`config.mk`:
```
export PLATFORM = asap7
export DESIGN_NAME = micro_ucr_nonce_search
export DESIGN_NICKNAME = d
export VERILOG_FILES = /design/src/rtl/micro_ucr_nonce_search.sv
export SDC_FILE = /design/constraint.sdc
export NUM_CORES = 1
export LEC_CHECK = 0
export BUFFER_PORTS_ARGS = -buffer_cell BUFx2_ASAP7_75t_R
export CORE_UTILIZATION = 45
export CORNER = TC
export DETAILED_ROUTE_END_ITERATION = 10
export PLACE_DENSITY = 0.8
export SYNTH_ARGS = -nofsm -noshare
export SYNTH_HDL_FRONTEND = slang
export SYNTH_SLANG_ARGS = --single-unit
```
`constraint.sdc`:
```
# times in ps, capacitances in fF
create_clock -name i_clk -period 840 [get_ports i_clk]
set_input_delay 168 -clock i_clk [delete_from_list [all_inputs] [get_ports i_clk]]
set_output_delay 168 -clock i_clk [all_outputs]
set_load 2 [all_outputs]
```
`src/rtl/micro_ucr_nonce_search.sv`:
```
// Nonce search initiator for the hash engine: builds header+nonce blocks, pulses the
// hash start, waits the fixed latency and checks hash bytes 0/1 against a target.
module micro_ucr_nonce_search #(
   parameter int unsigned HASH_LAT    = 32,
   parameter logic [31:0] NONCE_START = 32'h0000_0000,
   parameter logic [31:0] NONCE_MAX   = 32'hFFFF_FFFF
) (
   input  logic          i_clk,
   input  logic          i_reset,
   input  logic          i_start,
   input  logic          i_abort,
   input  logic [95:0]   i_header,
   input  logic [7:0]    i_target,
   input  logic [7:0]    i_hash_in0,
   input  logic [7:0]    i_hash_in1,
   input  logic [7:0]    i_hash_in2,
   output logic [127:0]  o_block_out,
   output logic          o_hash_ready,
   output logic          o_busy,
   output logic          o_done,
   output logic          o_found,
   output logic [31:0]   o_nonce_out,
   output logic [23:0]   o_hash_out,
   output logic [2:0]    o_state
);

   typedef enum logic [2:0] {
      S_IDLE  = 3'd0,
      S_LOAD  = 3'd1,
      S_WAIT  = 3'd2,
      S_CHECK = 3'd3,
      S_FIN   = 3'd4
   } state_t;

   localparam logic [5:0] LP_WAIT_LAST = 6'(HASH_LAT - 1);

   state_t         r_state;
   logic [127:0]   r_block;
   logic [31:0]    r_nonce;
   logic [5:0]     r_wait_cnt;
   logic           r_hash_ready;
   logic           r_busy;
   logic           r_done;
   logic           r_found;
   logic [31:0]    r_nonce_out;
   logic [23:0]    r_hash_out;

   logic           w_hit;
   logic           w_exhausted;
   logic [31:0]    w_next_nonce;

   // Nonce occupies block bytes 12..15 most-significant byte first.
   function automatic logic [31:0] nonce_bytes(input logic [31:0] n);
      return {n[7:0], n[15:8], n[23:16], n[31:24]};
   endfunction

   assign w_hit        = (i_hash_in0 < i_target) && (i_hash_in1 < i_target);
   // ">=" also ends the search after one attempt when NONCE_START lies beyond NONCE_MAX.
   assign w_exhausted  = (r_nonce >= NONCE_MAX);
   assign w_next_nonce = r_nonce + 32'd1;

   always_ff @(posedge i_clk or negedge i_reset) begin
      if (!i_reset) begin
         r_state      <= S_IDLE;
         r_block      <= '0;
         r_nonce      <= NONCE_START;
         r_wait_cnt   <= '0;
         r_hash_ready <= 1'b0;
         r_busy       <= 1'b0;
         r_done       <= 1'b0;
         r_found      <= 1'b0;
         r_nonce_out  <= '0;
         r_hash_out   <= '0;
      end else if (i_abort) begin
         r_state      <= S_IDLE;
         r_hash_ready <= 1'b0;
         r_busy       <= 1'b0;
         r_done       <= 1'b0;
         r_found      <= 1'b0;
      end else begin
         case (r_state)
            S_IDLE, S_FIN: begin
               if (i_start) begin
                  r_block      <= {nonce_bytes(NONCE_START), i_header};
                  r_nonce      <= NONCE_START;
                  r_done       <= 1'b0;
                  r_found      <= 1'b0;
                  r_hash_ready <= 1'b1;
                  r_busy       <= 1'b1;
                  r_state      <= S_LOAD;
               end
            end
            S_LOAD: begin
               r_hash_ready <= 1'b0;
               r_wait_cnt   <= '0;
               r_state      <= S_WAIT;
            end
            S_WAIT: begin
               r_wait_cnt <= r_wait_cnt + 6'd1;
               if (r_wait_cnt == LP_WAIT_LAST) begin
                  r_state <= S_CHECK;
               end
            end
            S_CHECK: begin
               if (w_hit) begin
                  r_nonce_out <= r_nonce;
                  r_hash_out  <= {i_hash_in2, i_hash_in1, i_hash_in0};
                  r_found     <= 1'b1;
                  r_done      <= 1'b1;
                  r_busy      <= 1'b0;
                  r_state     <= S_FIN;
               end else if (w_exhausted) begin
                  r_nonce_out <= NONCE_MAX;
                  r_hash_out  <= {i_hash_in2, i_hash_in1, i_hash_in0};
                  r_found     <= 1'b0;
                  r_done      <= 1'b1;
                  r_busy      <= 1'b0;
                  r_state     <= S_FIN;
               end else begin
                  r_nonce         <= w_next_nonce;
                  r_block[127:96] <= nonce_bytes(w_next_nonce);
                  r_hash_ready    <= 1'b1;
                  r_state         <= S_LOAD;
               end
            end
            default: begin
               r_state      <= S_IDLE;
               r_hash_ready <= 1'b0;
               r_busy       <= 1'b0;
            end
         endcase
      end
   end

   // An abort arriving during LOAD must suppress that cycle's start pulse.
   assign o_hash_ready = r_hash_ready & ~i_abort;
   assign o_block_out  = r_block;
   assign o_busy       = r_busy;
   assign o_done       = r_done;
   assign o_found      = r_found;
   assign o_nonce_out  = r_nonce_out;
   assign o_hash_out   = r_hash_out;
   assign o_state      = r_state;

endmodule
```
## Word-level counts from Yosys, hierarchy flattened

Index checks and enable logic that the tools add are counted.

- $add $sub $neg: 2
- Magnitude comparators: 3
- Equality and inequality tests: 15
- Muxes and demuxes: 36
- Bitwise operators: 2
- Reductions and logical operators: 16

Operators by type and width:

| kind | number |
|---|---|
| two-way mux 32 bit | 7 |
| two-way mux 128 bit | 1 |
| case mux 32 bit (2 select lines) | 2 |
| two-way mux 24 bit | 2 |
| adder 32 x 1 -> 32 bit, second input constant | 1 |
| >= comparator 32 bit, second input constant | 1 |
| less-than comparator 8 bit | 2 |
| two-way mux 3 bit | 5 |
| two-way mux 1 bit | 13 |
| inequality test 3 bit, second input constant | 4 |
| case mux 3 bit (4 select lines) | 1 |
| case mux 6 bit (2 select lines) | 1 |
| AND reduction 3 bit | 4 |
| inequality test 2 bit, second input constant | 4 |
| adder 6 x 1 -> 6 bit, second input constant | 1 |
| equality test 3 x 2 -> 1 bit, second input constant | 2 |
| equality test 6 x 5 -> 1 bit, second input constant | 1 |
| case mux 1 bit (3 select lines) | 2 |
| nonzero test 2 bit | 3 |
| AND reduction 5 bit | 1 |
| inequality test 4 bit, second input constant | 1 |
| case mux 1 bit (2 select lines) | 2 |
| AND reduction 2 bit | 2 |
| AND reduction 4 bit | 1 |
| 9 further kinds | 10 |

- Flip-flop bits (word level): 229
- Input port bits: 132
- Output and inout bits: 191
- Logic and storage cells: 85

## Logic depth before layout (Yosys ltp)

Gate-level depths: netlist of the first run.

- Depth in word-level cells: 5
- Depth in mapped cells: 11
- Mapped depth without buffers: 7

## Worst setup path after synthesis of the first run

OpenSTA, ideal clock, no wires.

- Path kind: input -> register
- From: input port i_target[7]
- To: register r_nonce_out[1] (netlist: o_nonce_out[1])
- Setup time: 18.9 ps
- Data arrival time: 478.5 ps
- Required time: 821.1 ps
- Path slack: 342.6 ps
- Stages on the path: 9
- Path buffers: 3
- Cell sequence: BUFx2 XNOR2x2 OA211x2 OA211x2 AOI221x1 AO22x1 BUFx2 BUFx2 OA22x2

- Word-level cells in the longest chain between the ends: 4
- Elaborated cells between the ends (all ways): 6
- Classes of those cells: order compare (2); mux (1); reduce/logical (3)

RTL lines:

| what | RTL line | text |
|---|---|---|
| from (decl) | 13 | `input logic [7:0] i_target,` |
| less-than comparator 8 bit | 57 | `assign w_hit = (i_hash_in0 < i_target) && (i_hash_in1 < i_target);` |
| logical AND 1 bit * | 57 |  |
| nonzero test 2 bit (no line) | - |  |
| AND reduction 3 bit (no line) | - |  |
| to (signal assigned) | 106 | `r_nonce_out <= r_nonce;` |
| to (decl) | 45 | `logic [31:0] r_nonce_out;` |

Every way passes the cells marked *; elsewhere a longest branch is shown, timed or not.
A chain may end at the register's enable or synchronous reset.

## Final worst setup path of the first run

- From: register r_nonce[2]
- To: register r_block[99] (netlist: o_block_out[99])

- Word-level cells in the longest chain between the ends: 4
- Elaborated cells between the ends (all ways): 7
- Classes of those cells: add/sub (1); order compare (1); eq/ne (1); mux (3); reduce/logical (1)

RTL lines:

| what | RTL line | text |
|---|---|---|
| from (decl) | 39 | `logic [31:0] r_nonce;` |
| from (signal assigned) | 120 | `r_nonce <= w_next_nonce;` |
| adder 32 x 1 -> 32 bit | 60 | `assign w_next_nonce = r_nonce + 32'd1;` |
| two-way mux 32 bit | 112 | `end else if (w_exhausted) begin` |
| two-way mux 32 bit | 105 | `if (w_hit) begin` |
| case mux 32 bit (2 select lines) | 81 | `case (r_state)` |
| to (signal assigned) | 84 | `r_block <= {nonce_bytes(NONCE_START), i_header};` |
| to (signal assigned) | 121 | `r_block[127:96] <= nonce_bytes(w_next_nonce);` |
| to (decl) | 38 | `logic [127:0] r_block;` |

Parallel ways exist; a longest one is shown, timed or not. The select of a mux whose other input is x is not followed.

==> results.yml, run 1 <==
timing:
  rsz0062_at_grt: "no"
  skew_ps: 8.10
  slew_headroom_pct: 4.47
  hold_viol: 0
  finalSetupViolations: 0
  fin_crit_sh_pct: 63.0
  timing.fmax_mhz: 1890
  drv_slew: 0
  tightest_slew_ps: 306
  tns_ps: 0
  layout_min_cycle_time_ps: 529
floorplanning:
  fp.dieH_um: 19.5
  num_rows: 64
  initial_utilization_pct: 45.8
  ios: 323
  die_area_um2: 382
  die_width_um: 19.5
  core_area_um2: 302
route:
  drt_iter0_markers: 375
  avgRoutedWirePerCell_um: 2.08
  finalWirelength_um: 3320
  dr_wl_m3_um: 1550
  route.detailed.drc: 0
  drt-pass1-iter-count: 4
  wl_m2_um: 1180
  final_antenna_net_count: 0
  vias: 10962
  via_per_inst: 6.88
  dr_wl_m4_um: 441
clock_tree:
  cts.sinks: 197
  cts_setup_buffers: 0
  cts_resized: 0
  clk_pin_slew_ps: 22
  clk_latency_ps: 89
  cts_max_path_buffers: 2
  numCtsBuffers: 17
  cts_tree: "done"
  cts_root_buf: "BUFx4"
  cts_hold_buf: 0
  h-tree-depth: 4
worst_hold_path:
  hold_depth: 1
  hp-class: "reg -> reg"
  hp-start: "o_found"
  hold_end: "o_found"
run:
  cap_violations: 0
layout:
  antennaDiodeCount: 0
  utilization_pct: 58.5
  finalInstanceArea_um2: 177
  fin_nets: 1584
  drive_gt1_share_pct: 32.6
  syn2layout_area_growth_pct: 27.8
global_route:
  grt_pass1_wl_um: 5180
  grt_util_all_layers_pct: 10.4
  grt_start_max_net_pins: 121
  grt_overflow_total: 0
  grt_pass1_vias: 9907
critical_path:
  worstSetupStartpointType: "flip-flop"
  crit_type: "reg -> reg"
  worstSetupEndpointType: "flip-flop"
  cp_max_fo: 22
  r2r_cells: 7
  reg2reg_to: "o_block_out[99]"
  required_ps: 919
  arrival_ps: 608
  r2r_slack_ps: 311
  timing.rr.start: "r_nonce[2]"
outcome:
  status: "finished clean"
yosys:
  syn_area_um2: 138
  synth_cells: 966
  ys_ff_latch: 197
  seq_area_frac_synth_pct: 54.0
  synth_cell_types: 35
  yosys_warnings: 1
  avgSynthCellArea_um2: 0.143
power_and_ir_drop:
  power_uw: 873
  irDropWorstVdd_mv: 1.90
  power_density_mw_per_mm2: 4940
  p_leak_uw: 0.123
place:
  gp_congestion: 0.581
  port_buffers: 322
  placed_cell_area_um2: 170
  hpwlAfterDp_um: 2400
-- cells in the final DEF (no fill, tap or decap), drive strengths merged, types with 10 or more instances in the layout --
| master | n |
|---|---|
| OR2 | 10 |
| NOR2 | 16 |
| BUF | 344 |
| OA22 | 34 |
| OR3 | 26 |
| AND3 | 107 |
| OA21 | 16 |
| TIEHI | 197 |
| DFFASRHQN | 197 |
| NAND2 | 11 |
| INV | 220 |
| AND2 | 37 |
| AO21 | 153 |
| OAI21 | 22 |
-- synthesized netlist by cell type, drive strengths merged --
master     number  area share (%)
OA211           6            0.51
OR4             8            0.59
INV           211             6.7
BUF            56             3.1
AOI21           6            0.51
DFFASRHQN     197              54
OAI21          22             1.9
AO22            4            0.38
AOI221          1            0.15
AOI22           3            0.32
AND2           37             2.3
NAND2          11            0.74
AND5            1           0.084
OA22           34             3.6
AND4            4            0.30
AO31            1            0.17
NOR2           16             1.0
AOI211          6            0.76
AND3          107             6.8
XNOR2           7            0.81
OR2            10            0.63
OR3            26             1.7
OR5             4            0.34
OAI22           4            0.42
AO221           4            0.42
AO21          153             9.7
AO32            8            0.67
AO211           2            0.34
TIEHI           1           0.032
OA21           16             1.2
-- flip-flops by register name, indices dropped and copies added (netlist names) --
name          cells
r_nonce           4
r_wait_cnt        6
o_nonce_out      32
o_hash_out       24
o_block_out     124
o_state           3
r_hash_ready      1
o_found           1
o_done            1
o_busy            1
-- layer usage --
metal  track usage (%)  part of all wire [%]  vias to the layer above
M7                   0                     0                        -
M6                   0                     0                        0
M5                2.91                   4.2                        0
M4                3.80                    13                      161
M3                20.0                    47                      910
M2                24.4                    36                     5947
M1                   -                     -                     3944
-- logic make-up after synthesis --
group                  count (synthesis)  share of synthesized area [%]
buffers and inverters                267                           9.80
other                                  1                         0.0316
AO/OA/AOI/OAI                        270                           20.9
flip-flops                           197                           54.0
XOR/XNOR                               7                          0.811
AND/OR/NAND/NOR                      224                           14.4
-- metrics by stage --
step                      std cells  setup slack (ps)  hold WS (ps)
final                          1593               311          56.0
after global routing           1593               299          59.1
after CTS                      1593               323          56.4
after detailed placement       1561               272          57.0
after global placement         1561               277          56.9
after floorplan                1162               343          55.1
-- power by group --
group | internal (uW) | switching [uW] | total [uW] | leakage (uW)
sequential | 318 | 23.3 | 341 | 0.0312
clock | 96.9 | 120 | 217 | 0.00747
combinational | 145 | 171 | 315 | 0.0843
-- worst max-delay path by stage --
stage                      startpoint               end  slack (ps)  cells after the start
final                      r_nonce[2]   o_block_out[99]         311                      7
after global routing       r_nonce[2]  o_block_out[105]         299                      7
after floorplan           i_target[7]    o_nonce_out[1]         343                      9
after detailed placement  i_target[6]     o_hash_out[8]         272                      8
after CTS                  r_nonce[2]  o_block_out[109]         323                      7
after global placement    i_target[6]    o_hash_out[11]         277                      8
-- critical path, cell delays in order (launching register included) --
cell         delay (ps)
DFFASRHQNx1          77
OR5x1                77
OR3x2                57
OR3x1                63
OAI21x1              52
AOI22x1              79
NAND2x2              78
OAI22x1              20
-- cell type report --
class                           instances  area, um^2
Timing Repair Buffer                  327        24.1
Clock inverter                         15        2.97
Sequential cell                       197        74.7
Multi-Input combinational cell        501        50.1
Tie cell                              197        8.62
Tap cell                              128        3.73
Inverter                              211        9.23
Fill cell                            1585         125
Clock buffer                           17        3.37
Power figures use the tool's default switching activity.
==> inputs of run 2 (changes only) <==
- clock period: 840 -> 507 ps (I/O delays scaled with it)
==> results.yml, run 2 (synthesis gave the netlist of run 1 again) <==
timing:
  rsz0062_at_grt: "no"
  tns_ps: 0
  fin_crit_sh_pct: 97.9
  hold_ws_ps: 32.5
  tightest_slew_ps: 288
  hold_viol: 0
  finalSetupViolations: 0
  layout_min_cycle_time_ps: 496
  drv_slew: 0
  fin_ws_ps: 10.7
  slew_headroom_pct: 10.1
  timing.fmax_mhz: 2010
  skew_ps: 8.14
route:
  drt-pass1-iter-count: 4
  avgRoutedWirePerCell_um: 2.06
  dr_wl_m3_um: 1540
  vias: 10842
  route.detailed.drc: 0
  finalWirelength_um: 3300
  drt_iter0_markers: 344
  final_antenna_net_count: 0
  via_per_inst: 6.78
  dr_wl_m4_um: 454
  wl_m2_um: 1170
critical_path:
  worstSetupStartpointType: "flip-flop"
  timing.rr.start: "r_nonce[2]"
  required_ps: 574
  startpoint: "r_nonce[2]"
  arrival_ps: 563
  r2r_cells: 9
  worstSetupEndpointType: "flip-flop"
  crit_type: "reg -> reg"
  cp_max_fo: 51
clock_tree:
  h-tree-depth: 4
  numCtsBuffers: 17
  clk_pin_slew_ps: 23
  cts_resized: 0
  cts_setup_buffers: 0
  cts_hold_buf: 0
  cts_tree: "done"
  cts_max_path_buffers: 2
  cts.sinks: 197
  cts_root_buf: "BUFx4"
  clk_latency_ps: 89
layout:
  largest_reg_flops: 124
  antennaDiodeCount: 0
  fin_cells: 1600
  syn2layout_area_growth_pct: 28.5
  final_common_cell: "BUFx2"
  drive_gt1_share_pct: 32.9
  final_cell_mix: "BUFx2, INVx1, DFFASRHQNx1, TIEHIx1, AO21x1"
  fin_nets: 1591
floorplanning:
  initial_utilization_pct: 45.8
  fp.dieH_um: 19.5
  die_width_um: 19.5
  die_area_um2: 382
  num_rows: 64
  core_area_um2: 302
  ios: 323
power_and_ir_drop:
  irDropWorstVdd_mv: 3.34
  combinationalPowerShare_pct: 36.3
  power.share.clock_pct: 24.5
  power_density_mw_per_mm2: 8110
  internal-power_uw: 936
  switching_share_pct: 35.1
  p_leak_uw: 0.125
  p_sw_uw: 506
  seq_power_share_pct: 39.2
place:
  gp_congestion: 0.584
  port_buffers: 322
  hpwlAfterDp_um: 2440
  dp_slack_ps: 33.9
  dp.cells: 1568
global_route:
  grt_start_max_net_pins: 102
  grt_pass1_vias: 9908
  grt_util_all_layers_pct: 10.4
  grt_overflow_total: 0
  grt_pass1_wl_um: 5160
worst_hold_path:
  hp-class: "in -> async"
outcome:
  status: "finished clean"
run:
  cap_violations: 0
==> run 2: cell types whose count changed in the layout (fill, tap and decap cells not counted), moves of 2 or more <==
cell          before  now
BUFx10            16   18
BUFx3              2    5
BUFx6f             3    6
CKINVDCx6p67       0    3
CKINVDCx8          3    0
INVx4              1    3
INVx6              3    0
INVx8              3    0
==> run 2: power by group through the flow <==
stage	sequential (uW)	combinational, uW	clock (uW)
final	565	524	353
after detailed placement	576	524	0
after global routing	570	550	371
after floorplan	571	335	0
after global placement	573	519	0
after CTS	566	526	357
==> run 2: area by class of cell <==
cell class / count / area (um^2)
Clock buffer: 19 / 3.75
Clock inverter: 13 / 2.62
Fill cell: 1585 / 125
Inverter: 211 / 9.23
Multi-Input combinational cell: 501 / 50.1
Sequential cell: 197 / 74.7
Tap cell: 128 / 3.73
Tie cell: 197 / 8.62
Timing Repair Buffer: 334 / 25.0
==> run 2: layer usage <==
metal | up-vias | track usage [%] | share of wire [%]
M1 | 3958 | - | -
M2 | 5850 | 24.0 | 35
M3 | 869 | 20.2 | 47
M4 | 163 | 4.18 | 14
M5 | 2 | 2.89 | 4.2
M6 | 0 | 0 | 0
M7 | - | 0 | 0
==> run 2: through the flow <==
step	total power, uW	util, %	instance area [um^2]
final	1440	58.8	178
after global routing	1490	58.8	178
after detailed placement	1100	56.7	171
after floorplan	906	-	147
after global placement	1090	56.7	171
after CTS	1450	58.8	178
==> run 2: critical path, stage by stage, from the launching register on <==
cell,delay [ps]
DFFASRHQNx1,79
OR5x1,78
OR3x2,58
OR3x1,42
BUFx3,32
NOR2x1,23
AO22x2,38
BUFx10,32
AND2x2,37
AO21x1,16
==> run 2: worst paths after layout <==
| path | endpoint | slack, ps |
|---|---|---|
| max | o_hash_out[23] | 11 |
| min | o_block_out[72] | 32 |
| max reg2reg | o_hash_out[23] | 11 |
| min reg2reg | o_done | 57 |
| max in group asynchronous | o_block_out[124] | 328 |
| min in group i_clk | o_block_out[77] | 45 |
==> inputs of run 3 (changes only) <==
- CORE_ASPECT_RATIO: default -> 0.5
- clock period: 507 -> 470 ps (I/O delays scaled with it)
==> results.yml, run 3 (synthesis gave the netlist of run 1 again) <==
outcome:
  status: "finished clean"
critical_path:
  worstSetupStartpointType: "flip-flop"
  worstPathCellList: "OR3x1, OR5x1, OR3x1, BUFx3, NOR2x1, AO22x1, BUFx3, AND2x2, AO21x1"
  timing.rr.start: "o_block_out[105]"
  r2r_slack_ps: 45
  cp_num_buf_inv: 2
  arrival_ps: 480
  cp_slowest_cell: "DFFASRHQNx1"
  required_ps: 525
  path_delay_family: "simple AND/OR/NAND/NOR gates"
  cp_max_fo: 25
  crit_type: "reg -> reg"
  max_stage_delay_ps: 79
  worstSetupEndpointType: "flip-flop"
  startpoint: "o_block_out[105]"
layout:
  multi_input_area_um2: 50.1
  largest_reg_flops: 124
  final_common_cell: "BUFx2"
  regArea_um2: 74.7
  fin_nets: 1598
  syn2layout_area_growth_pct: 28.7
  utilization_pct: 59.3
  fillers: 1503
  antennaDiodeCount: 0
  drive_gt1_share_pct: 33.1
  final_cell_mix: "BUFx2, INVx1, DFFASRHQNx1, TIEHIx1, AO21x1"
  fin_cells: 1569
global_route:
  grt_pass1_vias: 10295
  grt_pass1_wl_um: 5220
  grt_overflow_total: 0
  grt_start_max_net_pins: 102
  grt_util_all_layers_pct: 10.4
timing:
  hold_viol: 0
  skew_ps: 10.8
  finalSetupViolations: 0
  timing.fmax_mhz: 2350
  fin_crit_sh_pct: 90.5
  tightest_slew_ps: 275
  drv_slew: 0
  tns_ps: 0
  rsz0062_at_grt: "no"
  layout_min_cycle_time_ps: 425
  slew_headroom_pct: 14.1
power_and_ir_drop:
  power.share.clock_pct: 29.6
  switching_share_pct: 33.0
  combinationalPowerShare_pct: 33.8
  p_leak_uw: 0.129
  irDropWorstVdd_mv: 3.41
  p_sw_uw: 554
  power_density_mw_per_mm2: 9420
  seq_power_share_pct: 36.5
  internal-power_uw: 1120
place:
  gp_congestion: 0.589
  dp.cells: 1537
  hpwlAfterDp_um: 2500
  port_buffers: 322
clock_tree:
  cts_root_buf: "BUFx8"
  h-tree-depth: 4
  cts_hold_buf: 0
  cts_resized: 0
  numCtsBuffers: 17
  clk_pin_slew_ps: 14
  clk_latency_ps: 82
  cts_tree: "done"
  cts_max_path_buffers: 2
  cts.sinks: 197
  cts_setup_buffers: 0
floorplanning:
  die_width_um: 26.8
  ios: 323
  core_area_um2: 300
  fp.dieH_um: 14.4
  initial_utilization_pct: 46.1
  num_rows: 45
  die_area_um2: 386
route:
  drt-pass1-iter-count: 4
  via_per_inst: 7.07
  route.detailed.drc: 0
  drt_iter0_markers: 258
  avgRoutedWirePerCell_um: 2.13
  vias: 11098
  finalWirelength_um: 3350
  final_antenna_net_count: 0
worst_hold_path:
  hp-class: "in -> async"
run:
  cap_violations: 0
-- run 3: cell count changes in the layout (fill, tap and decap cells not counted), moves of 2 or more --
cell,change
BUFx16f,+16
BUFx10,-14
BUFx3,+9
CKINVDCx6p67,-3
BUFx2,+2
BUFx6f,-2
BUFx8,+2
CKINVDCx5p33,-2
-- run 3: through the flow --
step                      total power (uW)  instance area, um^2  setup slack, ps  hold WS (ps)
after floorplan                        978                  147             46.6          55.1
after global placement                1180                  171             38.9          57.4
after detailed placement              1190                  171             33.7          57.9
after CTS                             1680                  178             48.7          33.3
after global routing                  1730                  178             25.8          25.9
final                                 1680                  178             44.8          28.8
-- run 3: worst paths after layout --
| path | cells past startpoint | end |
|---|---|---|
| min in group i_clk | 3 | o_block_out[43] |
| worst min register to register | 1 | o_done |
| worst max-delay path | 9 | o_hash_out[23] |
| max in group asynchronous | 2 | o_block_out[61] |
| worst min-delay path | 1 | o_nonce_out[29] |
| worst max register to register | 9 | o_hash_out[23] |
-- run 3: power by group through the flow --
stage / logic [uW] / registers, uW / clock network (uW)
after CTS: 569 / 614 / 502
after global placement: 560 / 620 / 0
final: 568 / 613 / 497
after floorplan: 362 / 616 / 0
after global routing: 594 / 619 / 519
after detailed placement: 565 / 622 / 0
-- run 3: cell type report --
type | instances | share of cell area [%]
well taps | 90 | 1.47
inverters | 211 | 5.18
clock buffers | 24 | 3.60
repair buffers | 341 | 14.3
multi-input cells | 501 | 28.1
flip-flops and latches | 197 | 41.9
tie cells | 197 | 4.84
clock inverters | 8 | 0.532
-- run 3: worst reg2reg max path, delay by kind of cell, from the launching register on --
family	cells	stage delay (ps)
flops	1	79
buf+inv	2	71
simple gates	5	202
compound gates	2	48
-- run 3: layer usage --
metal | part of all wire, % | global-route usage (%) | routed length (um) | vias up
M1 | - | - | - | 3972
M2 | 32 | 21.0 | 1060 | 5997
M3 | 51 | 22.1 | 1720 | 817
M4 | 8.7 | 2.65 | 292 | 308
M5 | 8.1 | 4.90 | 270 | 2
M6 | 0 | 0 | 0 | 2
M7 | 0.060 | 0 | 2 | -
